This run uses the IHP SG13G2 PDK with a modified .lib file. The gates' delay, capacitance and power values were changed, so the results differ from those of the original IHP SG13G2. The other PDK files (.lef, .gds, wire RC) are unchanged.

$ cat src/rtl/ltv_detector.sv
// Local-road vehicle request front end: debounce loop sensor, queue vehicles, watch lights.
// Latency: SENSE->QCOUNT/LTV = DEB_CYCLES+2 CLK edges; TICK depart and FAULT take effect 1 edge later.
// Backpressure: none; arrivals beyond 2^QW-1 are dropped, TICK without a queued vehicle is ignored.
//
// Ports:
//   CLK     board clock, all state on posedge
//   RST     synchronous active-high reset
//   SENSE   raw asynchronous loop sensor (1 = vehicle over loop)
//   TICK    one-CLK pulse per controller slow-clock period
//   H, L    highway / local light fed back from controller, [2]=R [1]=Y [0]=G
//   LTV     local vehicle waiting (registered, == QCOUNT != 0)
//   QCOUNT  queued local vehicles, saturating
//   FAULT   sticky illegal light combination flag

module ltv_detector #(
    parameter int DEB_CYCLES = 4,
    parameter int QW         = 4
) (
    input  logic          CLK,
    input  logic          RST,
    input  logic          SENSE,
    input  logic          TICK,
    input  logic [2:0]    H,
    input  logic [2:0]    L,
    output logic          LTV,
    output logic [QW-1:0] QCOUNT,
    output logic          FAULT
);

    localparam int            CW       = $clog2(DEB_CYCLES + 1);
    // The counter is incremented as it is compared, so the state change
    // happens while it still holds DEB_CYCLES-1.
    localparam logic [CW-1:0] CNT_LAST = CW'(DEB_CYCLES - 1);
    localparam logic [CW-1:0] CNT_ONE  = CW'(1);
    localparam logic [QW-1:0] QMAX     = {QW{1'b1}};
    localparam logic [QW-1:0] QONE     = QW'(1);

    localparam logic [2:0] LIGHT_RED   = 3'b100;
    localparam logic [2:0] LIGHT_GREEN = 3'b001;

    typedef enum logic [1:0] {
        IDLE,
        ARMING,
        PRESENT,
        RELEASING
    } deb_state_t;

    logic          sync1;
    logic          sync2;
    deb_state_t    state;
    logic [CW-1:0] cnt;
    logic          arrive;
    logic          depart;
    logic [QW-1:0] qnext;
    logic          illegal;

    // Two-flop synchronizer; sync2 is the only version of SENSE used below.
    always_ff @(posedge CLK) begin
        if (RST) begin
            sync1 <= 1'b0;
            sync2 <= 1'b0;
        end else begin
            sync1 <= SENSE;
            sync2 <= sync1;
        end
    end

    // Debounce FSM. The debounced level is low in IDLE/ARMING and high in
    // PRESENT/RELEASING; arrive pulses on the accepted rising transition.
    always_ff @(posedge CLK) begin
        if (RST) begin
            state  <= IDLE;
            cnt    <= '0;
            arrive <= 1'b0;
        end else begin
            arrive <= 1'b0;
            case (state)
                IDLE: begin
                    if (sync2) begin
                        state <= ARMING;
                        cnt   <= CNT_ONE;
                    end
                end
                ARMING: begin
                    if (!sync2) begin
                        state <= IDLE;
                        cnt   <= '0;
                    end else if (cnt == CNT_LAST) begin
                        state  <= PRESENT;
                        cnt    <= '0;
                        arrive <= 1'b1;
                    end else begin
                        cnt <= cnt + CNT_ONE;
                    end
                end
                PRESENT: begin
                    if (!sync2) begin
                        state <= RELEASING;
                        cnt   <= CNT_ONE;
                    end
                end
                RELEASING: begin
                    if (sync2) begin
                        state <= PRESENT;
                        cnt   <= '0;
                    end else if (cnt == CNT_LAST) begin
                        state <= IDLE;
                        cnt   <= '0;
                    end else begin
                        cnt <= cnt + CNT_ONE;
                    end
                end
                default: begin
                    state <= IDLE;
                    cnt   <= '0;
                end
            endcase
        end
    end

    // One vehicle leaves per slow tick while the local light is green.
    assign depart = TICK && (L == LIGHT_GREEN) && (QCOUNT != '0);

    // Simultaneous arrive and depart cancel out; a saturated arrival is lost.
    always_comb begin
        qnext = QCOUNT;
        if (arrive && !depart) begin
            if (QCOUNT != QMAX) begin
                qnext = QCOUNT + QONE;
            end
        end else if (depart && !arrive) begin
            qnext = QCOUNT - QONE;
        end
    end

    // LTV is derived from the next count so it moves on the same edge.
    always_ff @(posedge CLK) begin
        if (RST) begin
            QCOUNT <= '0;
            LTV    <= 1'b0;
        end else begin
            QCOUNT <= qnext;
            LTV    <= (qnext != '0);
        end
    end

    // Legal only if each light is one-hot and at least one approach is red.
    assign illegal = !$onehot(H) || !$onehot(L) ||
                     ((H != LIGHT_RED) && (L != LIGHT_RED));

    always_ff @(posedge CLK) begin
        if (RST) begin
            FAULT <= 1'b0;
        end else if (illegal) begin
            FAULT <= 1'b1;
        end
    end

endmodule

$ cat config.mk
export PLATFORM = ihp-sg13g2
export DESIGN_NAME = ltv_detector
export DESIGN_NICKNAME = d
export VERILOG_FILES = /design/src/rtl/ltv_detector.sv
export SDC_FILE = /design/constraint.sdc
export NUM_CORES = 1
export LEC_CHECK = 0
export BUFFER_PORTS_ARGS = -buffer_cell sg13g2_buf_2
export CORE_AREA = 25 25 88 91
export DETAILED_ROUTE_END_ITERATION = 8
export DIE_AREA = 0 0 113 116
export LIB_FILES = /design/modified/sg13g2_stdcell_typ_1p20V_25C.lib
export PLACE_DENSITY = 0.69
export SYNTH_ARGS = -nofsm -noshare
export SYNTH_HDL_FRONTEND = slang
export SYNTH_SLANG_ARGS = --single-unit
$ cat constraint.sdc
create_clock -name CLK -period 1 [get_ports CLK]
set_input_delay 0.1 -clock CLK [delete_from_list [all_inputs] [get_ports CLK]]
set_output_delay 0.1 -clock CLK [all_outputs]
set_load 0.02 [all_outputs]
$ cat ihp-sg13g2_excerpts/config.mk
# Excerpt of ihp-sg13g2/config.mk
# The design's config.mk overrides what is set with ?=.
export DONT_USE_CELLS += \
sg13g2_lgcp_1 \
sg13g2_sighold \
sg13g2_slgcp_1 \
sg13g2_dfrbp_2
export IO_PLACER_V ?= Metal2
export IO_PLACER_H ?= Metal3
export CORE_MARGIN ?= 17.5
export PLACE_DENSITY ?= 0.65
export MIN_ROUTING_LAYER    ?= Metal2
export MAX_ROUTING_LAYER    ?= Metal5
$ cat ihp-sg13g2_excerpts/tech.lef
# Excerpt of ihp-sg13g2/lef/sg13g2_tech.lef
LAYER Metal1
  TYPE ROUTING ;
  DIRECTION HORIZONTAL ;
  PITCH 0.42 ;
  WIDTH 0.16 ;
END Metal1
LAYER Metal2
  TYPE ROUTING ;
  DIRECTION VERTICAL ;
  PITCH 0.48 ;
  WIDTH 0.20 ;
END Metal2
LAYER Metal3
  TYPE ROUTING ;
  DIRECTION HORIZONTAL ;
  PITCH 0.42 ;
  WIDTH 0.20 ;
END Metal3
LAYER Metal4
  TYPE ROUTING ;
  DIRECTION VERTICAL ;
  PITCH 0.48 ;
  WIDTH 0.20 ;
END Metal4
LAYER Metal5
  TYPE ROUTING ;
  DIRECTION HORIZONTAL ;
  PITCH 0.42 ;
  WIDTH 0.20 ;
END Metal5
# Excerpt of ihp-sg13g2/lef/sg13g2_stdcell.lef
SITE CoreSite
  CLASS CORE ;
  SIZE 0.48 BY 3.78 ;
END CoreSite
$ cat ihp-sg13g2_excerpts/setRC.tcl
# Excerpt of ihp-sg13g2/setRC.tcl
# Resistance in kohm and capacitance in pF, per um of wire. Final timing uses extracted values instead.
set_layer_rc -layer Metal2 -resistance 2.53519E-03 -capacitance 1.69121E-04
set_layer_rc -layer Metal3 -resistance 1.54329E-03 -capacitance 1.82832E-04
set_layer_rc -layer Metal4 -resistance 6.31424E-04 -capacitance 1.66454E-04
set_layer_rc -layer Metal5 -resistance 6.84051E-04 -capacitance 8.57431E-05
set_wire_rc -signal -resistance 2.07259E-03 -capacitance 1.73072E-04
set_wire_rc -clock -resistance 2.48603E-03 -capacitance 1.44812E-04
$ cat ihp-sg13g2_excerpts/modified/cells.lib
/* modified .lib: these are not the original PDK's values */
/* Excerpt of the modified library that the flow read. It holds, for a selection of cell families,
   the type with the most instances after synthesis (run 1). It also covers part of the worst setup
   path after synthesis (run 1). Some of that path's arcs have their delay table, with only the
   index points near the path's slews and loads. Further tables are examples, with their first few
   index points only. Everything else is left out. */
/* /design/modified/sg13g2_stdcell_typ_1p20V_25C.lib (modified) */
library (sg13g2_stdcell_typ_1p20V_25C) {
  delay_model : table_lookup;
  capacitive_load_unit (1,pf);
  leakage_power_unit : "1pW";
  time_unit : "1ns";
  voltage_unit : "1V";
  nom_voltage : 1.2;
  power_lut_template (POWER_7x7ds1) {
    variable_1 : input_transition_time;
    variable_2 : total_output_net_capacitance;
  }
  lu_table_template (TIMING_DELAY_7x7ds1) {
    variable_1 : input_net_transition;
    variable_2 : total_output_net_capacitance;
  }
  power_lut_template (passive_POWER_7x1ds1) {
    variable_1 : input_transition_time;
  }
  cell (sg13g2_a21oi_1) {
    area : 9.072;
    cell_leakage_power : 68.6862;
    pin (Y) {
      direction : "output";
      function : "!((A1*A2)+B1)";
      max_capacitance : 0.3;
      timing () {
        related_pin : "A2";
        timing_sense : negative_unate;
        timing_type : combinational;
        cell_fall (TIMING_DELAY_7x7ds1) {
          index_1 ("0.0186, 0.0966, 0.174");
          index_2 ("0.001, 0.0234");
          values ( \
            "0.0411028, 0.129948", \
            "0.0681737, 0.165048", \
            "0.0859685, 0.195448" \
          );
        }
      }
      internal_power () {
        related_pin : "B1";
        rise_power (POWER_7x7ds1) {
          index_1 ("0.0186, 0.0966");
          index_2 ("0.001, 0.0234, 0.039");
          values ( \
            "0.00264574, 0.00317362, 0.00312492", \
            "0.00257561, 0.00288001, 0.00293668" \
          );
        }
      }
    }
    pin (A1) {
      direction : "input";
      capacitance : 0.00262211;
    }
    pin (A2) {
      direction : "input";
      capacitance : 0.00265306;
    }
    pin (B1) {
      direction : "input";
      capacitance : 0.00250411;
    }
  }
  cell (sg13g2_and4_1) {
    area : 14.5152;
    cell_leakage_power : 118.489;
    pin (X) {
      direction : "output";
      function : "(A*B*C*D)";
      max_capacitance : 0.3;
      timing () {
        related_pin : "A";
        timing_sense : positive_unate;
        timing_type : combinational;
        cell_rise (TIMING_DELAY_7x7ds1) {
          index_1 ("0.0186, 0.0966, 0.174");
          index_2 ("0.001, 0.0234");
          values ( \
            "0.0933021, 0.161253", \
            "0.117965, 0.186479", \
            "0.138108, 0.207374" \
          );
        }
      }
    }
    pin (A) {
      direction : "input";
      capacitance : 0.0020143;
    }
    pin (B) {
      direction : "input";
      capacitance : 0.00212142;
    }
    pin (C) {
      direction : "input";
      capacitance : 0.00211751;
    }
    pin (D) {
      direction : "input";
      capacitance : 0.00212428;
    }
  }
  cell (sg13g2_buf_1) {
    area : 7.2576;
    cell_leakage_power : 50.7458;
    pin (X) {
      direction : "output";
      function : "A";
      max_capacitance : 0.3;
      timing () {
        related_pin : "A";
        timing_sense : positive_unate;
        timing_type : combinational;
        cell_rise (TIMING_DELAY_7x7ds1) {
          index_1 ("0.0186, 0.0966");
          index_2 ("0.001, 0.0234");
          values ( \
            "0.0487069, 0.113009", \
            "0.0813148, 0.146243" \
          );
        }
      }
    }
    pin (A) {
      direction : "input";
      capacitance : 0.00230866;
    }
  }
  cell (sg13g2_dfrbpq_1) {
    area : 48.9888;
    cell_leakage_power : 362.466;
    pin (Q) {
      direction : "output";
      function : "IQ";
      max_capacitance : 0.3;
      timing () {
        related_pin : "CLK";
        timing_sense : non_unate;
        timing_type : rising_edge;
        cell_rise (TIMING_DELAY_7x7ds1) {
          index_1 ("0.0186, 0.0966");
          index_2 ("0.039, 0.0648");
          values ( \
            "0.344334, 0.437765", \
            "0.394074, 0.48704" \
          );
        }
      }
    }
    pin (CLK) {
      direction : "input";
      capacitance : 0.00199417;
      internal_power () {
        rise_power (passive_POWER_7x1ds1) {
          index_1 ("0.0186, 0.0966");
          values ( \
            "0.0112677, 0.0108737" \
          );
        }
      }
    }
    pin (D) {
      direction : "input";
      capacitance : 0.00102213;
    }
    pin (RESET_B) {
      direction : "input";
      capacitance : 0.0036624;
    }
    ff (IQ,IQN) {
      clear : "RESET_B'";
      clocked_on : "CLK";
      next_state : "D";
    }
  }
  cell (sg13g2_inv_1) {
    area : 5.4432;
    cell_leakage_power : 52.9227;
    pin (Y) {
      direction : "output";
      function : "!(A)";
      max_capacitance : 0.3;
      timing () {
        related_pin : "A";
        timing_sense : negative_unate;
        timing_type : combinational;
        cell_rise (TIMING_DELAY_7x7ds1) {
          index_1 ("0.0186, 0.0966, 0.174");
          index_2 ("0.001, 0.0234");
          values ( \
            "0.0152179, 0.0628237", \
            "0.0294767, 0.0942605", \
            "0.0365999, 0.119162" \
          );
        }
      }
    }
    pin (A) {
      direction : "input";
      capacitance : 0.00232263;
    }
  }
  cell (sg13g2_nand2_1) {
    area : 7.2576;
    cell_leakage_power : 77.9958;
    pin (Y) {
      direction : "output";
      function : "!(A*B)";
      max_capacitance : 0.3;
    }
    pin (A) {
      direction : "input";
      capacitance : 0.00210673;
    }
    pin (B) {
      direction : "input";
      capacitance : 0.00217403;
    }
  }
  cell (sg13g2_nand3_1) {
    area : 9.072;
    pin (Y) {
      direction : "output";
      function : "!(A*B*C)";
      max_capacitance : 0.3;
      timing () {
        related_pin : "C";
        timing_sense : negative_unate;
        timing_type : combinational;
        cell_fall (TIMING_DELAY_7x7ds1) {
          index_1 ("0.0186, 0.0966, 0.174");
          index_2 ("0.001, 0.0234, 0.039");
          values ( \
            "0.0634377, 0.213689, 0.316842", \
            "0.0920111, 0.248377, 0.352082", \
            "0.110877, 0.277703, 0.382775" \
          );
        }
      }
    }
    pin (A) {
      direction : "input";
      capacitance : 0.00210223;
    }
    pin (B) {
      direction : "input";
      capacitance : 0.00219693;
    }
    pin (C) {
      direction : "input";
      capacitance : 0.00217479;
    }
  }
  cell (sg13g2_nor2_1) {
    area : 7.2576;
    cell_leakage_power : 53.9003;
    pin (Y) {
      direction : "output";
      function : "!(A+B)";
      max_capacitance : 0.3;
    }
    pin (A) {
      direction : "input";
      capacitance : 0.00297987;
    }
    pin (B) {
      direction : "input";
      capacitance : 0.00286068;
    }
  }
  cell (sg13g2_nor3_1) {
    area : 9.072;
    pin (Y) {
      direction : "output";
      function : "!(A+B+C)";
      max_capacitance : 0.3;
      timing () {
        related_pin : "C";
        timing_sense : negative_unate;
        timing_type : combinational;
        cell_rise (TIMING_DELAY_7x7ds1) {
          index_1 ("0.0186, 0.0966");
          index_2 ("0.001, 0.0234, 0.039");
          values ( \
            "0.0511221, 0.23799, 0.365041", \
            "0.074333, 0.265348, 0.392897" \
          );
        }
      }
    }
    pin (A) {
      direction : "input";
      capacitance : 0.00295076;
    }
    pin (B) {
      direction : "input";
      capacitance : 0.00296181;
    }
    pin (C) {
      direction : "input";
      capacitance : 0.00284078;
    }
  }
  cell (sg13g2_o21ai_1) {
    area : 9.072;
    cell_leakage_power : 93.7136;
    pin (Y) {
      direction : "output";
      function : "!((A1+A2)*B1)";
      max_capacitance : 0.3;
      timing () {
        related_pin : "A1";
        timing_sense : negative_unate;
        timing_type : combinational;
        cell_fall (TIMING_DELAY_7x7ds1) {
          index_1 ("0.0186, 0.0966, 0.174, 0.3294");
          index_2 ("0.001, 0.0234, 0.039");
          values ( \
            "0.0361473, 0.11028, 0.160755", \
            "0.0571055, 0.137713, 0.188553", \
            "0.0701111, 0.160912, 0.213761", \
            "0.0869466, 0.198548, 0.257362" \
          );
        }
      }
      internal_power () {
        related_pin : "B1";
        rise_power (POWER_7x7ds1) {
          index_1 ("0.0186, 0.0966, 0.174");
          index_2 ("0.001, 0.0234");
          values ( \
            "0.0019678, 0.00256453", \
            "0.00178959, 0.00229028", \
            "0.00196188, 0.0021222" \
          );
        }
      }
    }
    pin (A1) {
      direction : "input";
      capacitance : 0.00340527;
    }
    pin (A2) {
      direction : "input";
      capacitance : 0.00337401;
    }
    pin (B1) {
      direction : "input";
      capacitance : 0.00324173;
    }
  }
  cell (sg13g2_or3_1) {
    area : 12.7008;
    cell_leakage_power : 67.0577;
    pin (X) {
      direction : "output";
      function : "(A+B+C)";
      max_capacitance : 0.3;
      timing () {
        related_pin : "B";
        timing_sense : positive_unate;
        timing_type : combinational;
        cell_rise (TIMING_DELAY_7x7ds1) {
          index_1 ("0.174, 0.3294");
          index_2 ("0.001, 0.0234, 0.039");
          values ( \
            "0.160688, 0.24783, 0.303073", \
            "0.208098, 0.298205, 0.353732" \
          );
        }
      }
    }
    pin (A) {
      direction : "input";
      capacitance : 0.00285365;
    }
    pin (B) {
      direction : "input";
      capacitance : 0.00278039;
    }
    pin (C) {
      direction : "input";
      capacitance : 0.00264339;
    }
  }
  cell (sg13g2_tiehi) {
    area : 7.2576;
    cell_leakage_power : 52.8402;
    pin (L_HI) {
      direction : "output";
      function : "1";
    }
  }
  cell (sg13g2_xor2_1) {
    area : 14.5152;
    cell_leakage_power : 158.943;
    pin (X) {
      direction : "output";
      function : "(A^B)";
      max_capacitance : 0.3;
      timing () {
        related_pin : "A";
        timing_sense : non_unate;
        timing_type : combinational;
        cell_rise (TIMING_DELAY_7x7ds1) {
          index_1 ("0.0186, 0.0966, 0.174");
          index_2 ("0.001, 0.0234, 0.039");
          values ( \
            "0.0669479, 0.21736, 0.320378", \
            "0.0995671, 0.255094, 0.358447", \
            "0.119529, 0.286858, 0.391076" \
          );
        }
      }
    }
    pin (A) {
      direction : "input";
      capacitance : 0.00591763;
    }
    pin (B) {
      direction : "input";
      capacitance : 0.00528968;
    }
  }
}
# results with the modified .lib
== Cells and area after synthesis (run 1), for the excerpt's cell types ==
Cells by type
  dfrbpq_1: count 14, area of all instances 685.8 sq um
  a21oi_1: count 10, area of all instances 90.7 sq um
  o21ai_1: count 9, area of all instances 81.6 sq um
  nand2_1: count 9, area of all instances 65.3 sq um
  nor2_1: count 9, area of all instances 65.3 sq um
  inv_1: count 8, area of all instances 43.5 sq um
  nor3_1: count 6, area of all instances 54.4 sq um
  nand3_1: count 3, area of all instances 27.2 sq um
  xor2_1: count 2, area of all instances 29.0 sq um
  and4_1: count 1, area of all instances 14.5 sq um
  or3_1: count 1, area of all instances 12.7 sq um
  buf_1: count 1, area of all instances 7.3 sq um
  tiehi: count 1, area of all instances 7.3 sq um
  other types (16): count 26, area of all instances 301.0 sq um
  all cells: count 100, area of all instances 1485.8 sq um

== Slew, load and delay along the worst setup path after synthesis (run 1) ==
No wires, ideal clock.
Launch
  path type: register -> register
  launch clock arrival: 0.0000 ns
Arc by arc
  dfrbpq_1: pins CLK->Q, transitions rise->rise, input transition 0.0000 ns, fanout 10, load 0.0451 pF, cell delay 0.3546 ns, arrival at the output 0.3546 ns
  or3_1: pins B->X, transitions rise->rise, input transition 0.2470 ns, fanout 1, load 0.0023 pF, cell delay 0.1880 ns, arrival at the output 0.5425 ns
  nand3_1: pins C->Y, transitions rise->fall, input transition 0.0370 ns, fanout 1, load 0.0026 pF, cell delay 0.0808 ns, arrival at the output 0.6233 ns
  a221oi_1: pins A2->Y, transitions fall->rise, input transition 0.0598 ns, fanout 1, load 0.0035 pF, cell delay 0.1475 ns, arrival at the output 0.7709 ns
  o21ai_1: pins A1->Y, transitions rise->fall, input transition 0.1070 ns, fanout 2, load 0.0050 pF, cell delay 0.0733 ns, arrival at the output 0.8442 ns
  nor3_1: pins C->Y, transitions fall->rise, input transition 0.0449 ns, fanout 1, load 0.0027 pF, cell delay 0.0732 ns, arrival at the output 0.9174 ns
  a21oi_1: pins A2->Y, transitions rise->fall, input transition 0.0740 ns, fanout 1, load 0.0010 pF, cell delay 0.0604 ns, arrival at the output 0.9778 ns
End of the path
  data arrival time: 0.9778 ns
  data required time: 0.8385 ns
  setup slack: -0.1394 ns

# results with the modified .lib
==> results of run 1 <==
-- power breakdown --
part | switching (mW) | internal, mW
Combinational | 0.0364 | 0.0351
Sequential | 0.00355 | 0.777
Clock | 0.0877 | 0.0830
-- timing repair --
item                                    in CTS  in global routing
hold buffers                                 0                  0
pin swaps                                    2                 12
endpoints found under the hold margin        0                  0
gates resized for setup                      2                  9
endpoints found under the setup margin       4                  8
setup buffers                                3                  5
-- critical path, delay by kind of cell, from the launching register on --
family             cells  cell delay, ps
AOI/OAI and AO/OA      3             330
DFF                    1             270
and+or+nand+nor        3             290
-- area by class of cell --
class | count | area share (%)
repair buffers | 39 | 16.3
clock buffers | 4 | 1.76
multi-input cells | 76 | 38.6
flip-flops and latches | 14 | 35.6
inverters | 8 | 2.50
tie cells | 14 | 5.19
-- final timing paths --
kind / endpoint / slack (ps) / depth (start not counted)
setup / recovery: LTV$_SDFF_PP0_ / -30 / 6
hold / removal: sync1$_SDFF_PP0_ / 80 / 2
setup reg to reg: LTV$_SDFF_PP0_ / -30 / 6
hold reg to reg: sync2$_SDFF_PP0_ / 330 / 1
-- cells by family (layout without fill, tap and decap cells) --
| kind of cell | after synthesis | after routing | synth area share [%] |
|---|---|---|---|
| other | 1 | 14 | 0.488 |
| flip-flops | 14 | 14 | 46.2 |
| XOR/XNOR | 3 | 3 | 2.93 |
| AND/OR/NAND/NOR | 45 | 45 | 27.7 |
| AO/OA/AOI/OAI | 28 | 28 | 19.3 |
| buffers and inverters | 9 | 51 | 3.42 |
-- Yosys cell counts (all sizes together) --
library cell	instances
a21o	2
a21oi	11
a221oi	2
a22oi	4
and2	1
and3	1
and4	1
buf	1
dfrbpq	14
inv	8
nand2	10
nand2b	2
nand3	3
nor2	11
nor2b	5
nor3	6
nor4	2
o21ai	9
or2	2
or3	1
tiehi	1
xnor2	1
xor2	2
-- per-layer routing --
| layer | global-route usage (%) | vias up | part of all wire [%] |
|---|---|---|---|
| Metal1 | - | 453 | - |
| Metal2 | 8.26 | 363 | 57 |
| Metal3 | 4.37 | 26 | 40 |
| Metal4 | 0 | 0 | 2.9 |
| Metal5 | 0 | - | 0 |
-- through the flow --
stage,setup WS (ps),total power [mW],utilization (%)
after detailed placement,-40.8,0.860,45.8
after global routing,-129,1.06,48.9
after floorplan,-5.87,0.829,-
final,-31.6,1.02,48.9
after CTS,-57.3,1.03,47.3
after global placement,-11.1,0.857,45.8
-- sequential cells by signal, summed over array words and instances (netlist names) --
register  cells
LTV           1
arrive        1
cnt           3
state         2
FAULT         1
QCOUNT        4
sync1         1
sync2         1
==> metrics.md, run 1 <==
| Metric | Value |
|---|---|
| Worst hold path class | primary input to flip-flop |
| Final period demand of the worst path | between 1000 and 1500 ps |
| Slew of the pin with the lowest slew margin | 197 ps |
| Placed cells | 143 |
| Clock slew at reported path FFs | 60 ps |
| CTS tree | built |
| Worst Setup End Kind | flip-flop |
| Die width | approximately 110 um |
| Final wirelength | 2870 um |
| Clk sinks | 14 |
| Filler cell count | 248 |
| # diodes | 0 |
| Cell accounting for the most synthesized area | dfrbpq_1 |
| Initial core utilization | between 30% and 40% |
| WP data required | 1010 ps |
| Yosys cell types | 29 |
| GRT Total Usage | 3.06% |
| Cells after Synth | 100 |
| Vias in the first global route | 761 |
| Sequential cell area | between 600 and 700 um2 |
| Area contributors post-synth | dfrbpq_1, a21oi_1, o21ai_1, nand2_1, nor2_1 |
| Rel. slew slack | 92.1% |
| Metal3 WL | about 1100 um |
| Most common cell after layout, fill and taps aside | buf_2 |
| Seq/Total Area, Yosys | between 40% and 50% |
| GPL Wtd Cong | 0.494 |
| Max IR drop VDD | 6070 uV |
| Pins over their fanout limit | 0 |
| Status | finished with violations |
| Final Non-Filler Cells | between 150 and 200 |
| DRC Markers | 0 |
| Clk Latency, worst-skew pair | between 150 and 200 ps |
| RSZ-0062 raised after global routing | true |
| R2R Path Start | QCOUNT[1]$_SDFF_PP0_ |
| PortBufs | 15 |
| Final worst slack | -31.6 ps |
| Via/cell ratio | 5.43 |
| Cell Area, Placed | 1840 um2 |
| Post-synthesis area per instance | 14.9 um2 |
| Largest net degree at the start of global routing | 9 |
| Worst Hold Slack | 81.4 ps |
| Area share of the largest cell type after synthesis | between 40 and 50% |
| Critical setup path kind | flip-flop to flip-flop |
| Area grow syn2layout | 31.9% |
| Most frequent cells in the layout | buf_2, buf_1, tiehi |
| Critical Path Start Type | flip-flop |
| Final instance area | a little under 2000 um2 |
| Syn Std Cell Area | 1490 um2 |
| CTS root buf | buf_2 |
| Slowest CP cell | dfrbpq_2 |
| Final ANT Viol Nets | 0 |
| Setup TNS | -31.6 ps |
| Max Buffers Root-to-Sink | 2 |
| Critical path, cell by cell | or3_1 > nand3_1 > a221oi_1 > o21ai_1 > nor3_1 > a21oi_1 |
| H-tree Lvls | 1 |
| Routed length on Metal2 | 1640 um |
| CP peak stage delay | ~270 ps |
| Number of core rows | 17 |
| Max-slew violations | 0 |
| Post-DP HPWL | approximately 2300 um |
| CP Max Fanout | 4 |
| Share of cells above drive strength 1 | 28.4% |
| Global-route wire length before repair | approximately 4500 um |
| Synth warn | 1 |
| Failing checks | setup timing |
| Fin crit share | 103% |
| Drt pass-1 iters | 4 |
| Die extent in y | 116 um |
| Die area | roughly 13000 um2 |
| TAP cells | 0 |
| Multi-input logic area | 757 um2 |
| Wire per inst | between 15 and 20 um |
| Max-cap violation count | 0 |
| Post-Route Skew | between 5 and 6 ps |
| DR iter-0 viols | 85 |
| Cell Pwr Density | 522 nW/um2 |
| Peak Freq | 969 MHz |
| GRT overflow | 0 |
| TritonCTS buffer count | 3 |
| Critical Path AT | 1040 ps |
| Final number of setup-violating endpoints | 1 |
| Critical Path Start | QCOUNT[1]$_SDFF_PP0_ |
| Final Hold Fails | 0 |
| Min-Delay Startpoint | SENSE |
| CORE AREA | 4010 um2 |
| Fin nets | approximately 170 |
| P_leak | between 100 and 150 nW |
| Register bit total from synthesis | 14 |
| Initial antenna violation count | 0 |
| Ports | 16 |
| Via count | between 800 and 900 |
| Metal4 wire len | 82 um |
Note: power is estimated with default switching activity, not from simulation.
==> run 2, diff against run 1 <==
--- a/config.mk
+++ b/config.mk
@@ -10,7 +10,6 @@
 export DETAILED_ROUTE_END_ITERATION = 8
 export DIE_AREA = 0 0 113 116
 export LIB_FILES = /design/modified/sg13g2_stdcell_typ_1p20V_25C.lib
-export PLACE_DENSITY = 0.69
 export SYNTH_ARGS = -nofsm -noshare
 export SYNTH_HDL_FRONTEND = slang
 export SYNTH_SLANG_ARGS = --single-unit
==> constraint.sdc (replaced) <==
create_clock -name CLK -period 1 [get_ports CLK]
set_input_delay 0.1 -clock CLK [delete_from_list [all_inputs] [get_ports CLK]]
set_output_delay 0.1 -clock CLK [all_outputs]
set_load 0.1 [all_outputs]
# results with the modified .lib
==> run 2 against run 1 <==
Compared with the run above:
- the run still ends with setup timing unresolved
- worst hold slack worse by 0.68 ps
- clock-buffer cell count unchanged
- clock skew hardly changed
- clock power hardly changed
- non-clock buffer count fell by 1
- first-iteration DRC count decreased by 33%
- via count shrank 1.4%
- final cell count shrank 0.65%
- global-route usage about the same
- register-to-register slack about the same
- final area rose by 0.37%
- sequential power is essentially flat
==> metrics.md, run 2 (synthesis gave the netlist of run 1 again) <==
| Metric | Value |
|---|---|
| Final instance area | 1970 um2 |
| Worst Hold Slack | about 81 ps |
| GRT Total Usage | around 3.1% |
| Die width | 113 um |
| Area grow syn2layout | 32.4% |
| Ports | 16 |
| Status | finished with violations |
| Worst Path Buf+Inv | 1 |
| Metal3 WL | between 1000 and 1500 um |
| Number of core rows | 17 |
| Critical path, cell by cell | inv_2 > nand3_1 > o21ai_1 > nand3_1 > nor3_1 > a21oi_1 |
| Max Buffers Root-to-Sink | 2 |
| Most common cell after layout, fill and taps aside | buf_2 |
| Pins over their fanout limit | 0 |
| Critical R2R Capture | LTV$_SDFF_PP0_ |
| Critical Path AT | 1030 ps |
| Most frequent cells in the layout | buf_2, buf_1, tiehi |
| Pwr Total | 1.03 mW |
| Cell Pwr Density | about 530 nW/um2 |
| PortBufs | 15 |
| Final period demand of the worst path | around 1000 ps |
| WP data required | 1010 ps |
| TAP cells | 0 |
| Post-Route Skew | 5.00 ps |
| Slew of the pin with the lowest slew margin | 216 ps |
| Combinational group share of total power | 7.7% |
| Share of cells above drive strength 1 | 27.3% |
| Fin crit share | 102% |
| CTS tree | built |
| Slowest CP cell | dfrbpq_2 |
| Final wirelength | 2900 um |
| RSZ-0062 raised after global routing | true |
| Metal4 wire len | 98 um |
| Crit. path cell count | 6 |
| Biggest register | QCOUNT |
| Reg2Reg Depth | 6 |
| Routed length on Metal2 | ~1800 um |
| P_leak | 114 nW |
| Vias in the first global route | 790 |
| Critical Path Start Type | flip-flop |
| Worst Hold Path Cells | 2 |
| H-tree Lvls | 1 |
| Most used cell, CP | nand3_1 |
| Via count | 830 |
| Sequential cell area | around 700 um2 |
| Clk sinks | 14 |
| Failing checks | setup timing |
| DR iter-0 viols | 57 |
| Final worst slack | -18.7 ps |
| Via/cell ratio | 5.39 |
| Cts hold-fix bufs | 0 |
| Multi-input logic area | about 750 um2 |
| Final Hold Fails | 0 |
| Sw Pwr | 138 uW |
| Final ANT Viol Nets | 0 |
| Largest net degree at the start of global routing | 9 |
| Final Util | 49.0% |
| Cell Area, Placed | about 1800 um2 |
| Sw Ratio | 13.3% |
| Crit path max-delay family | simple AND/OR/NAND/NOR gates |
| CP Max Fanout | 4 |
| Filler cell count | 263 |
| Clk Latency, worst-skew pair | 160 ps |
| TritonCTS buffer count | 3 |
| Max-cap violation count | 0 |
| Critical setup path kind | flip-flop to flip-flop |
| Post-DP HPWL | 2230 um |
| Hold Path Sink | sync1$_SDFF_PP0_ |
| GRT overflow | 0 |
| CTS root buf | buf_2 |
| CORE AREA | around 4000 um2 |
| Initial antenna violation count | 0 |
| Max IR drop VDD | 4430 uV |
| Max-slew violations | 0 |
| Sequential share of power | between 70% and 80% |
| Wire per inst | about 19 um |
| Worst Setup End Kind | flip-flop |
| Pre-CTS setup slack | -30.9 ps |
| Worst hold path class | primary input to flip-flop |
| Regs by FF count | QCOUNT (4), cnt (3), state (2) |
| Initial core utilization | 37.1% |
| R2R Path Start | arrive$_SDFF_PP0_ |
| Peak Freq | 982 MHz |
| Internal | between 800 and 900 uW |
| # diodes | 0 |
| CP peak stage delay | 280 ps |
| Global-route wire length before repair | 4630 um |
| Clock slew at reported path FFs | 70 ps |
| R2r setup slk | -20 ps |
| Fin nets | 165 |
| DRC Markers | 0 |
| Die extent in y | roughly 120 um |
| Die area | 13100 um2 |
| Max reg flops | 4 |
| Min-Delay Startpoint | SENSE |
| Drt pass-1 iters | 4 |
| Clk pwr share | between 15 and 20% |
| Final number of setup-violating endpoints | 1 |
| Rel. slew slack | 91.4% |
| GPL Wtd Cong | 0.486 |
run 2: stage by stage:
stage          instances  setup TNS [ps]
2_1_floorplan        113            -477
3_3_place_gp         140           -5.88
3_5_place_dp         140           -37.4
4_1_cts              149           -3.72
5_1_grt              154            -394
6_report             154           -18.7
run 2: worst max-delay path by stage:
stage | start | to
2_1_floorplan | QCOUNT[3]$_SDFF_PP0_ | LTV$_SDFF_PP0_
3_3_place_gp | QCOUNT[1]$_SDFF_PP0_ | LTV$_SDFF_PP0_
3_5_place_dp | L[2] | LTV$_SDFF_PP0_
4_1_cts | QCOUNT[1]$_SDFF_PP0_ | LTV$_SDFF_PP0_
5_1_grt | arrive$_SDFF_PP0_ | LTV$_SDFF_PP0_
6_report | arrive$_SDFF_PP0_ | LTV$_SDFF_PP0_
run 2: power by group through the flow:
stage	registers (mW)	clock network, mW	logic (mW)
6_report	0.780	0.174	0.0799
5_1_grt	0.778	0.200	0.0887
3_3_place_gp	0.793	0	0.0729
3_5_place_dp	0.793	0	0.0745
2_1_floorplan	0.801	0	0.0350
4_1_cts	0.778	0.186	0.0752
run 2: layer usage:
metal / part of all wire [%] / vias up / track usage, %
Metal5: 0 / - / 0
Metal4: 3.4 / 0 / 0.141
Metal3: 36 / 18 / 4.20
Metal2: 61 / 360 / 8.40
Metal1: - / 452 / -
run 2: area by class of cell:
type | instances | share of cell area (%)
multi-input combinational | 76 | 38.3
sequential | 14 | 35.4
timing repair buffer | 38 | 17.0
tie | 14 | 5.17
inverter | 8 | 2.40
clock buffer | 4 | 1.75
run 2: what timing repair did:
item                       in CTS  in global routing
setup buffers                   5                  5
resized for setup               3                  8
setup endpoints to repair       3                  8
pin swaps                       8                  9
run 2: worst register-to-register path, delay by kind of cell, from the launching register on:
kind                   cells  stage delay (ps)
AOI/OAI and AO/OA          2              170
DFF                        1              280
buffers and inverters      1               30
and+or+nand+nor            3              390
==> run 3, diff against run 2 <==
--- a/config.mk
+++ b/config.mk
@@ -5,8 +5,10 @@
 export SDC_FILE = /design/constraint.sdc
 export NUM_CORES = 1
 export LEC_CHECK = 0
+export ABC_AREA = 1
 export BUFFER_PORTS_ARGS = -buffer_cell sg13g2_buf_2
 export CORE_AREA = 25 25 88 91
+export CTS_CLUSTER_DIAMETER = 100
 export DETAILED_ROUTE_END_ITERATION = 8
 export DIE_AREA = 0 0 113 116
 export LIB_FILES = /design/modified/sg13g2_stdcell_typ_1p20V_25C.lib
# results with the modified .lib
==> run 3 against run 2 <==
Compared with the run above:
- the run still ends with setup timing unresolved
- fmax barely moved
- flip-flop and latch count did not move
- critical path depth rose by 2
- final area fell by 4.9%
- worst setup slack improved by 0.73 ps
- worst hold slack got worse by 4.5 ps
- sequential power barely moved
- routed wire length fell by 8.9%
==> metrics.md, run 3 <==
| Metric | Value |
|---|---|
| Biggest register | QCOUNT |
| Regs by FF count | QCOUNT (4), cnt (3), state (2) |
| Fin nets | ~160 |
| Initial antenna violation count | 0 |
| H-tree Lvls | 1 |
| Wire per inst | 17.5 um |
| Post-synthesis area per instance | 13.8 um2 |
| Area contributors post-synth | dfrbpq_1, inv_1, nand2_1, nor2_1, a21oi_1 |
| Max reg flops | 4 |
| Initial core utilization | a little over a third |
| Largest net degree at the start of global routing | 9 |
| Clk Latency, worst-skew pair | 160 ps |
| Drt pass-1 iters | 4 |
| Synth warn | 1 |
| Metal3 WL | between 1000 and 1500 um |
| Via count | 743 |
| Global-route wire length before repair | 4290 um |
| Rel. slew slack | 91.4% |
| Max-slew violations | 0 |
| WP data required | about 1000 ps |
| Routed length on Metal2 | around 1600 um |
| CTS tree | built |
| Number of core rows | 17 |
| Seq/Total Area, Yosys | between 40% and 50% |
| Final Hold Fails | 0 |
| Final ANT Viol Nets | 0 |
| Yosys cell types | 21 |
| Cells after Synth | 105 |
| Via/cell ratio | 4.92 |
| Clock slew at reported path FFs | 60 ps |
| DR iter-0 viols | 47 |
| Dominant synthesized flop cell | dfrbpq_1 |
| Most common cell after layout, fill and taps aside | buf_2 |
| Final worst slack | -17.9 ps |
| # diodes | 0 |
| Share of cells above drive strength 1 | 28.5% |
| GPL Wtd Cong | 0.508 |
| Register bit total from synthesis | 14 |
| Final Util | 46.7% |
| Cts hold-fix bufs | 0 |
| Metal4 wire len | around 13 um |
| Vias in the first global route | approximately 760 |
| Die width | 113 um |
| TAP cells | 0 |
| Slew of the pin with the lowest slew margin | 215 ps |
| Syn Std Cell Area | 1450 um2 |
| PortBufs | 15 |
| Ports | 16 |
| Final wirelength | 2640 um |
| Failing checks | setup timing |
| CP Max Fanout | 4 |
| CTS root buf | buf_2 |
| GRT overflow | 0 |
| TritonCTS buffer count | 3 |
| Count leader, synth | inv_1 |
| Post-Route Skew | roughly 5.7 ps |
| Final instance area | 1870 um2 |
| Final period demand of the worst path | about 1000 ps |
| Max Buffers Root-to-Sink | 2 |
| Max-cap violation count | 0 |
| Die extent in y | 116 um |
| Fin crit share | 102% |
| Worst hold path class | primary input to flip-flop |
| Pins over their fanout limit | 0 |
| Most frequent cells in the layout | buf_2, inv_1, tiehi |
| Die area | 13100 um2 |
| Cell accounting for the most synthesized area | dfrbpq_1 |
| Critical Path AT | 1030 ps |
| Clk sinks | 14 |
| Critical Path Start Type | flip-flop |
| Cell Area, Placed | 1720 um2 |
| Pre-CTS setup slack | -39.2 ps |
| Max IR drop VDD | 3370 uV |
| Area share of the largest cell type after synthesis | 47.4% |
| Synth cell count leaders | inv_1, dfrbpq_1, nand2_1, nor2_1 |
| GRT Total Usage | 2.86% |
| Cell Pwr Density | 542 nW/um2 |
| Final number of setup-violating endpoints | 3 |
| CORE AREA | 4010 um2 |
| P_leak | 121 nW |
| RSZ-0062 raised after global routing | true |
| Peak Freq | between 900 and 1000 MHz |
| Status | finished with violations |
| Worst Setup End Kind | flip-flop |
| Area grow syn2layout | 29.2% |
| DRC Markers | 0 |
| Critical setup path kind | flip-flop to flip-flop |
## run 3: cell types whose count changed in the layout (fill, tap and decap cells not counted), moves of 3 or more
cell,change
and2_1,+4
a22oi_1,-3
nor2_2,+5
a21oi_1,-3
inv_1,+9
buf_1,-5
## run 3: stage by stage
step	TNS (ps)	cells	hold slack, ps	power [mW]
floorplan	-594	118	159	0.828
global placement	0	137	255	0.854
detailed placement	-39.2	137	258	0.856
CTS	-6.64	147	69.1	1.02
global route	-319	151	70.7	1.05
finish	-32.1	151	76.2	1.01
## run 3: what timing repair did
item,CTS,global route
setup buffers,6,4
setup endpoints to repair,2,5
resized for setup,6,5
pin swaps,6,0
## run 3: worst max-delay path: stages, from the launching register on
cell and delay (ps):
dfrbpq_2 270, nor2_2 70, nand2_2 70, buf_2 100, nand2_2 40, nand4_1 140, a21oi_2 100, nor2_2 40
a21oi_2 50
## run 3: worst paths after layout
path | start | end | slack [ps] | cells past startpoint
worst min register to register | cnt[2]$_SDFFE_PP0P_ | cnt[2]$_SDFFE_PP0P_ | 320 | 2
worst max register to register | QCOUNT[0]$_SDFF_PP0_ | LTV$_SDFF_PP0_ | -20 | 8
worst min-delay path | RST | sync2$_SDFF_PP0_ | 80 | 2
worst max-delay path | QCOUNT[0]$_SDFF_PP0_ | LTV$_SDFF_PP0_ | -20 | 8
## run 3: cells by family after synthesis
logic type                after synthesis  synth area share [%]
AOI/OAI and AO/OA                      18                  11.8
xor gates and xnor gates                1                  1.00
buffers and inverters                  17                  6.77
DFF                                    14                  47.4
other                                   1                 0.501
and+or+nand+nor                        54                  32.6
## run 3: per-layer routing
layer | vias to the layer above | GRT usage (%) | share of wire [%]
Metal4 | 0 | 0 | 0.49
Metal1 | 426 | - | -
Metal5 | - | 0 | 0
Metal2 | 307 | 7.38 | 61
Metal3 | 10 | 4.37 | 38
## run 3: cell type report
cell class | instances | area, um2
tie | 14 | 102
inverter | 17 | 99.8
fill | 257 | 2140
multi-input combinational | 73 | 699
timing repair buffer | 29 | 241
sequential | 14 | 695
clock buffer | 4 | 34.5
## run 3: power breakdown
part	internal [mW]	switching (mW)
combinational	0.0277	0.0372
sequential	0.776	0.00256
clock	0.0830	0.0871
